--- src/rtl/ascon_pkg.sv ---
`default_nettype none
// ============================================================================
// Module      : ascon_pkg
// Description : Shared types, round counts, rotation amounts, round-constant
//               helper and FSM encodings for the iterative Ascon permutation.
// Revision    : 1.0 - initial release
// ============================================================================
package ascon_pkg;

  // x0 occupies the most significant word, matching the 320-bit port packing
  typedef struct packed {
    logic [63:0] x0;
    logic [63:0] x1;
    logic [63:0] x2;
    logic [63:0] x3;
    logic [63:0] x4;
  } ascon_state_t;

  localparam int NR_A = 12;

  // Linear-layer rotation pairs per word
  localparam int ROT_X0_A = 19;
  localparam int ROT_X0_B = 28;
  localparam int ROT_X1_A = 61;
  localparam int ROT_X1_B = 39;
  localparam int ROT_X2_A = 1;
  localparam int ROT_X2_B = 6;
  localparam int ROT_X3_A = 10;
  localparam int ROT_X3_B = 17;
  localparam int ROT_X4_A = 7;
  localparam int ROT_X4_B = 41;

  // FSM encodings
  localparam logic [1:0] ST_IDLE = 2'd0;
  localparam logic [1:0] ST_RUN  = 2'd1;
  localparam logic [1:0] ST_DONE = 2'd2;

  // p^b round count: Ascon-128 uses 6, Ascon-128a uses 8
  function automatic int nr_b(input int alg_ver);
    return (alg_ver == 2) ? 8 : 6;
  endfunction

  // Round constant: high nibble is the complement of the round index
  function automatic logic [7:0] round_const(input logic [3:0] r);
    return {4'hF - r, r};
  endfunction

  function automatic logic [63:0] rotr64(input logic [63:0] x, input int unsigned n);
    return (x >> n) | (x << (64 - n));
  endfunction

endpackage
`default_nettype wire

--- src/rtl/ascon_round.sv ---
`default_nettype none
// ============================================================================
// Module      : ascon_round
// Description : One combinational Ascon round: constant addition, bit-sliced
//               5-bit S-box, linear diffusion layer.
// Revision    : 1.0 - initial release
// ============================================================================
module ascon_round
  import ascon_pkg::*;
(
  input  ascon_state_t i_state,
  input  logic [7:0]   i_c,
  output ascon_state_t o_state
);

  logic [63:0] w_c2;
  logic [63:0] w_p0, w_p2, w_p4;
  logic [63:0] w_t0, w_t1, w_t2, w_t3, w_t4;
  logic [63:0] w_k0, w_k1, w_k2, w_k3, w_k4;
  logic [63:0] w_s0, w_s1, w_s2, w_s3, w_s4;

  // Constant addition lands in the low byte of x2
  assign w_c2 = i_state.x2 ^ {56'd0, i_c};

  // S-box input mixing
  assign w_p0 = i_state.x0 ^ i_state.x4;
  assign w_p4 = i_state.x4 ^ i_state.x3;
  assign w_p2 = w_c2 ^ i_state.x1;

  // Chi-like nonlinear core
  assign w_t0 = ~w_p0       & i_state.x1;
  assign w_t1 = ~i_state.x1 & w_p2;
  assign w_t2 = ~w_p2       & i_state.x3;
  assign w_t3 = ~i_state.x3 & w_p4;
  assign w_t4 = ~w_p4       & w_p0;

  assign w_k0 = w_p0       ^ w_t1;
  assign w_k1 = i_state.x1 ^ w_t2;
  assign w_k2 = w_p2       ^ w_t3;
  assign w_k3 = i_state.x3 ^ w_t4;
  assign w_k4 = w_p4       ^ w_t0;

  // S-box output mixing
  assign w_s1 = w_k1 ^ w_k0;
  assign w_s0 = w_k0 ^ w_k4;
  assign w_s3 = w_k3 ^ w_k2;
  assign w_s2 = ~w_k2;
  assign w_s4 = w_k4;

  // Linear diffusion per word
  assign o_state.x0 = w_s0 ^ rotr64(w_s0, ROT_X0_A) ^ rotr64(w_s0, ROT_X0_B);
  assign o_state.x1 = w_s1 ^ rotr64(w_s1, ROT_X1_A) ^ rotr64(w_s1, ROT_X1_B);
  assign o_state.x2 = w_s2 ^ rotr64(w_s2, ROT_X2_A) ^ rotr64(w_s2, ROT_X2_B);
  assign o_state.x3 = w_s3 ^ rotr64(w_s3, ROT_X3_A) ^ rotr64(w_s3, ROT_X3_B);
  assign o_state.x4 = w_s4 ^ rotr64(w_s4, ROT_X4_A) ^ rotr64(w_s4, ROT_X4_B);

endmodule
`default_nettype wire

--- src/rtl/ascon_perm_iter.sv ---
`default_nettype none
// ============================================================================
// Module      : ascon_perm_iter
// Description : Iterative handshaked Ascon permutation (p^a / p^b), UNROLL
//               rounds per clock. Optional abort port enabled by defining
//               ASCON_PERM_ABORT_EN.
// Revision    : 1.0 - initial release
// ============================================================================
module ascon_perm_iter
  import ascon_pkg::*;
#(
  parameter int ALG_VER = 1,
  parameter int UNROLL  = 1
) (
  input  logic         clk,
  input  logic         rst,
  input  logic         in_valid,
  output logic         in_ready,
  input  logic [319:0] in_state,
  input  logic         in_full,
  output logic         out_valid,
  input  logic         out_ready,
  output logic [319:0] out_state,
`ifdef ASCON_PERM_ABORT_EN
  input  logic         abort,
`endif
  output logic         busy
);

  localparam int NR_B = nr_b(ALG_VER);

  generate
    if (UNROLL != 1 && UNROLL != 2) begin : g_bad_unroll
      $error("ascon_perm_iter: UNROLL must be 1 or 2");
    end
    if (ALG_VER != 1 && ALG_VER != 2) begin : g_bad_alg
      $error("ascon_perm_iter: ALG_VER must be 1 or 2");
    end
  endgenerate

  logic [1:0]   st_q, st_d;
  logic [3:0]   rnd_q, rnd_d;
  ascon_state_t state_q, state_d;
  ascon_state_t w_chain [UNROLL+1];
  logic         w_last;
  logic         w_abort;

`ifdef ASCON_PERM_ABORT_EN
  assign w_abort = abort && (st_q != ST_IDLE);
`else
  assign w_abort = 1'b0;
`endif

  // Round r and r+1 (when unrolled) are chained from the state register
  assign w_chain[0] = state_q;
  generate
    for (genvar gi = 0; gi < UNROLL; gi++) begin : g_round
      ascon_round u_round (
        .i_state (w_chain[gi]),
        .i_c     (round_const(rnd_q + 4'(gi))),
        .o_state (w_chain[gi+1])
      );
    end
  endgenerate

  assign w_last = (rnd_q == 4'(NR_A - UNROLL));

  // State, round counter and permutation register
  always_ff @(posedge clk) begin
    if (rst) begin
      st_q    <= ST_IDLE;
      rnd_q   <= 4'd0;
      state_q <= '0;
    end else begin
      st_q    <= st_d;
      rnd_q   <= rnd_d;
      state_q <= state_d;
    end
  end

  // Next-state: accept, run until the last round, release on consume
  always_comb begin
    st_d = st_q;
    case (st_q)
      ST_IDLE: if (in_valid)  st_d = ST_RUN;
      ST_RUN:  if (w_last)    st_d = ST_DONE;
      ST_DONE: if (out_ready) st_d = ST_IDLE;
      default:                st_d = ST_IDLE;
    endcase
    if (w_abort) st_d = ST_IDLE;
  end

  // Datapath: load on accept, advance UNROLL rounds per cycle in RUN
  always_comb begin
    state_d = state_q;
    rnd_d   = rnd_q;
    if (!w_abort) begin
      if (st_q == ST_IDLE && in_valid) begin
        state_d = ascon_state_t'(in_state);
        rnd_d   = in_full ? 4'd0 : 4'(NR_A - NR_B);
      end else if (st_q == ST_RUN) begin
        state_d = w_chain[UNROLL];
        rnd_d   = rnd_q + 4'(UNROLL);
      end
    end
  end

  // Outputs decoded from the state register
  always_comb begin
    in_ready  = (st_q == ST_IDLE);
    out_valid = (st_q == ST_DONE);
    busy      = (st_q == ST_RUN) || (st_q == ST_DONE);
    out_state = state_q;
  end

endmodule
`default_nettype wire

--- config.mk ---
export PLATFORM = ihp-sg13g2
export DESIGN_NAME = ascon_perm_iter
export DESIGN_NICKNAME = d
export VERILOG_FILES = /design/src/rtl/ascon_pkg.sv /design/src/rtl/ascon_round.sv /design/src/rtl/ascon_perm_iter.sv
export SDC_FILE = /design/constraint.sdc
export NUM_CORES = 2
export LEC_CHECK = 0
export ABC_AREA = 1
export BUFFER_PORTS_ARGS = -buffer_cell sg13g2_buf_2
export CORE_ASPECT_RATIO = 0.6
export CORE_MARGIN = 18
export CORE_UTILIZATION = 55
export DETAILED_ROUTE_END_ITERATION = 16
export GPL_ROUTABILITY_DRIVEN = 0
export PLACE_DENSITY = 0.78
export SYNTH_ARGS = -nofsm -noshare
export SYNTH_HDL_FRONTEND = slang
export SYNTH_SLANG_ARGS = --single-unit
export TNS_END_PERCENT = 20
--- constraint.sdc ---
create_clock -name clk -period 2.45 [get_ports clk]
set_input_delay 0 -clock clk [delete_from_list [all_inputs] [get_ports clk]]
set_output_delay 0 -clock clk [all_outputs]
set_load 0.01 [all_outputs]
==> impl_metrics.csv <==
group,metric,value,unit
die,die_w,468.6,um
layout,fillers,5666,
die,io_pins,648,
critical_path,crit_fanout,8,
grt,gr-usage-all-layers,21.46,%
clocking,cts_max_level,3,
grt,grt_pass1_wl,321.5,mm
detailed_routing,drt_iter0_markers,4491,
place,hpwl,205.4,mm
die,rows,68,
yosys,synth.avg_cell_area,12.77,um2
grt,antenna_found_initial,1,
layout,regArea,15970,um2
yosys,yosys.area.top_type,"dfrbpq_1",
yosys,yosysTopAreaCellShare,25.86,%
yosys,synth.top_cells.by_area,"dfrbpq_1 (26%), xnor2_1 (18%), nand2_1 (12%), a21oi_1 (5.8%), xor2_1 (4.8%)",
yosys,synth_xor_area_share,22.44,%
yosys,yosys_most_used_dff,"dfrbpq_1",
detailed_routing,drc_errors,0,
yosys,syn_area,61760,um2
yosys,synthCells,4836,
clocking,clk_path_buf_depth,3,
layout,areaGrowthSynthToFinish,19.46,%
critical_path,cp_common_cell,"buf_1",
run,maxCapViolations,0,
sta,worst-slew-pin-transition,655.5,ps
yosys,synth-simple-area-share,24.79,%
min_path,min_path_type,"input pin to flip-flop",
die,core,111000,um2
sta,finalHoldViolations,0,
detailed_routing,ant_nets,0,
critical_path,slowest_stage,"buf_1",
clocking,cts_tree,"done",
clocking,worstSkewPairLatency,300,ps
critical_path,worstPathCellList,"nor2_1 -> nand2_1 -> inv_2 -> nor2_1 -> inv_1 -> buf_8 -> buf_2 -> buf_1 -> buf_1 -> buf_1 -> o21ai_1 -> nand2b_1 -> a21oi_1",
yosys,ys_types,29,
yosys,synth_compound_area_share,16.49,%
yosys,synth_comb_area_leader,"simple AND/OR/NAND/NOR gates",
critical_path,cp.arrival,2340,ps
detailed_routing,viasPerCell,6.534,
die,die_h,295.6,um
clocking,clk_pin_slew_worst_paths,30,ps
yosys,yosysWarnings,1,
clocking,cts_sinks,326,
sta,tns,0,ps
critical_path,end_kind,"flip-flop",
layout,fin_nets,6265,
clocking,cts_setup_buffers,0,
sta,report.final.slew_viol_count,0,
die,fp.dieArea,138500,um2
critical_path,max_stage_delay,250,ps
sta,fmax,457.7,MHz
grt,grt_overflow,0,
detailed_routing,vias,38850,
clocking,cts-root-buf,"buf_16",
yosys,ys_seq_area_share,25.86,%
sta,slew_headroom,73.86,%
yosys,muxShareOfSynthArea,0,%
critical_path,cp.required,2610,ps
die,taps,0,
sta,finClkSkew,13.66,ps
yosys,ys_seq_elements,326,
clocking,cts_made_buffers,50,
sta,period_share,89.17,%
detailed_routing,wl_per_cell,40.40,um
place,io_buffers,647,
sta,rsz0062_at_grt,"no",
detailed_routing,dr.pass1.iters,6,
layout,drive_above_1_share,17.52,%
detailed_routing,drt-total-wl,240.2,mm
critical_path,critPathLaunchType,"flip-flop",
die,floorplan.initialDensity,55.62,%
critical_path,worstSetupPathType,"flip-flop to flip-flop",
layout,diodes,0,
sta,setup_viol,0,
sta,drv_fanout,0,
outcome,status,"finished clean",
layout,multi_input_area,39360,um2
grt,grt_pass1_vias,35500,
grt,grt_max_degree,9,
sta,min_period,2185,ps
-- routing by layer --
layer | wire [um] | part of all wire [%] | track usage (%) | vias to the layer above
Metal5 | 14280 | 5.9 | 3.890 | -
Metal4 | 26740 | 11 | 2.595 | 448
Metal3 | 109300 | 45 | 36.46 | 3245
Metal2 | 89930 | 37 | 43.27 | 17700
Metal1 | - | - | - | 17460
-- synth_stat cells, types with 7 or more instances --
master / count
inv_2: 18
buf_2: 122
nor2b_1: 95
a21oi_2: 96
nand2_1: 985
nor2_1: 141
nand2b_2: 14
a21oi_1: 393
inv_1: 199
buf_1: 270
nand2_2: 195
xnor2_1: 751
nand3b_1: 15
dfrbpq_1: 326
a21o_1: 184
buf_4: 27
o21ai_1: 315
buf_8: 60
nand2b_1: 124
xor2_1: 204
nand3_1: 284
buf_16: 7
-- layout make-up --
type,count,area share [%]
multi-input cells,3804,53.34
flip-flops and latches,326,21.65
repair buffers,1213,16.61
clock buffers,57,3.504
tie cells,326,3.207
inverters,219,1.675
clock inverters,1,0.009837
-- placed cells by master, fill, tap and decap left out, types with 244 or more instances in the layout --
cell / n
dfrbpq_1: 326
nand2_1: 985
nand3_1: 284
o21ai_1: 315
a21oi_1: 393
dlygate4sd3_1: 244
buf_2: 653
xnor2_1: 751
tiehi: 326
buf_1: 312
-- metrics by stage --
stage          std cells  setup WS (ps)  hold WS, ps  util (%)  area (um2)
5_1_grt             5946          79.67        14.70     66.44       73780
2_1_floorplan       5161           1082        157.5         -       64120
3_3_place_gp        5643          464.5        239.1     60.51       67190
4_1_cts             5946          203.3       0.5187     66.44       73780
3_5_place_dp        5644          229.3        236.6     60.52       67200
6_report            5946          265.3        48.65     66.44       73780
-- worst paths after layout --
kind | startpoint | endpoint | slack, ps | cells past startpoint
max | st_q[1] | out_state[221] | 270 | 13
min | in_state[247] | out_state[247] | 50 | 4
max reg2reg | st_q[1] | out_state[221] | 270 | 13
min reg2reg | out_state[288] | out_state[288] | 350 | 2
-- state kept, by name (all words and copies together), names as in the netlist --
register   flops
out_state    320
rnd_q          4
st_q           2
-- cell families (layout without fill, tap and decap cells) --
group                     Yosys count  count (layout)
AOI/OAI and AO/OA                 990             990
xor gates and xnor gates          955             955
buffers and inverters             705            1490
DFF                               326             326
other                               1             326
and+or+nand+nor                  1859            1859
-- worst max-delay path, delay by kind of cell, from the launching register on --
kind / cells / cell delay, ps
buffers and inverters: 7 / 1170
AND/OR/NAND/NOR: 4 / 500
flip-flops: 1 / 180
AO/OA/AOI/OAI: 2 / 200
-- timing repair --
item,CTS,global route
hold buffers,244,0
hold endpoints to repair,245,0
endpoints found under the setup margin,0,6
resized for setup,0,1
Power is not shown: default switching activity piles up to over one toggle a cycle in this logic, so the estimate is an artifact.
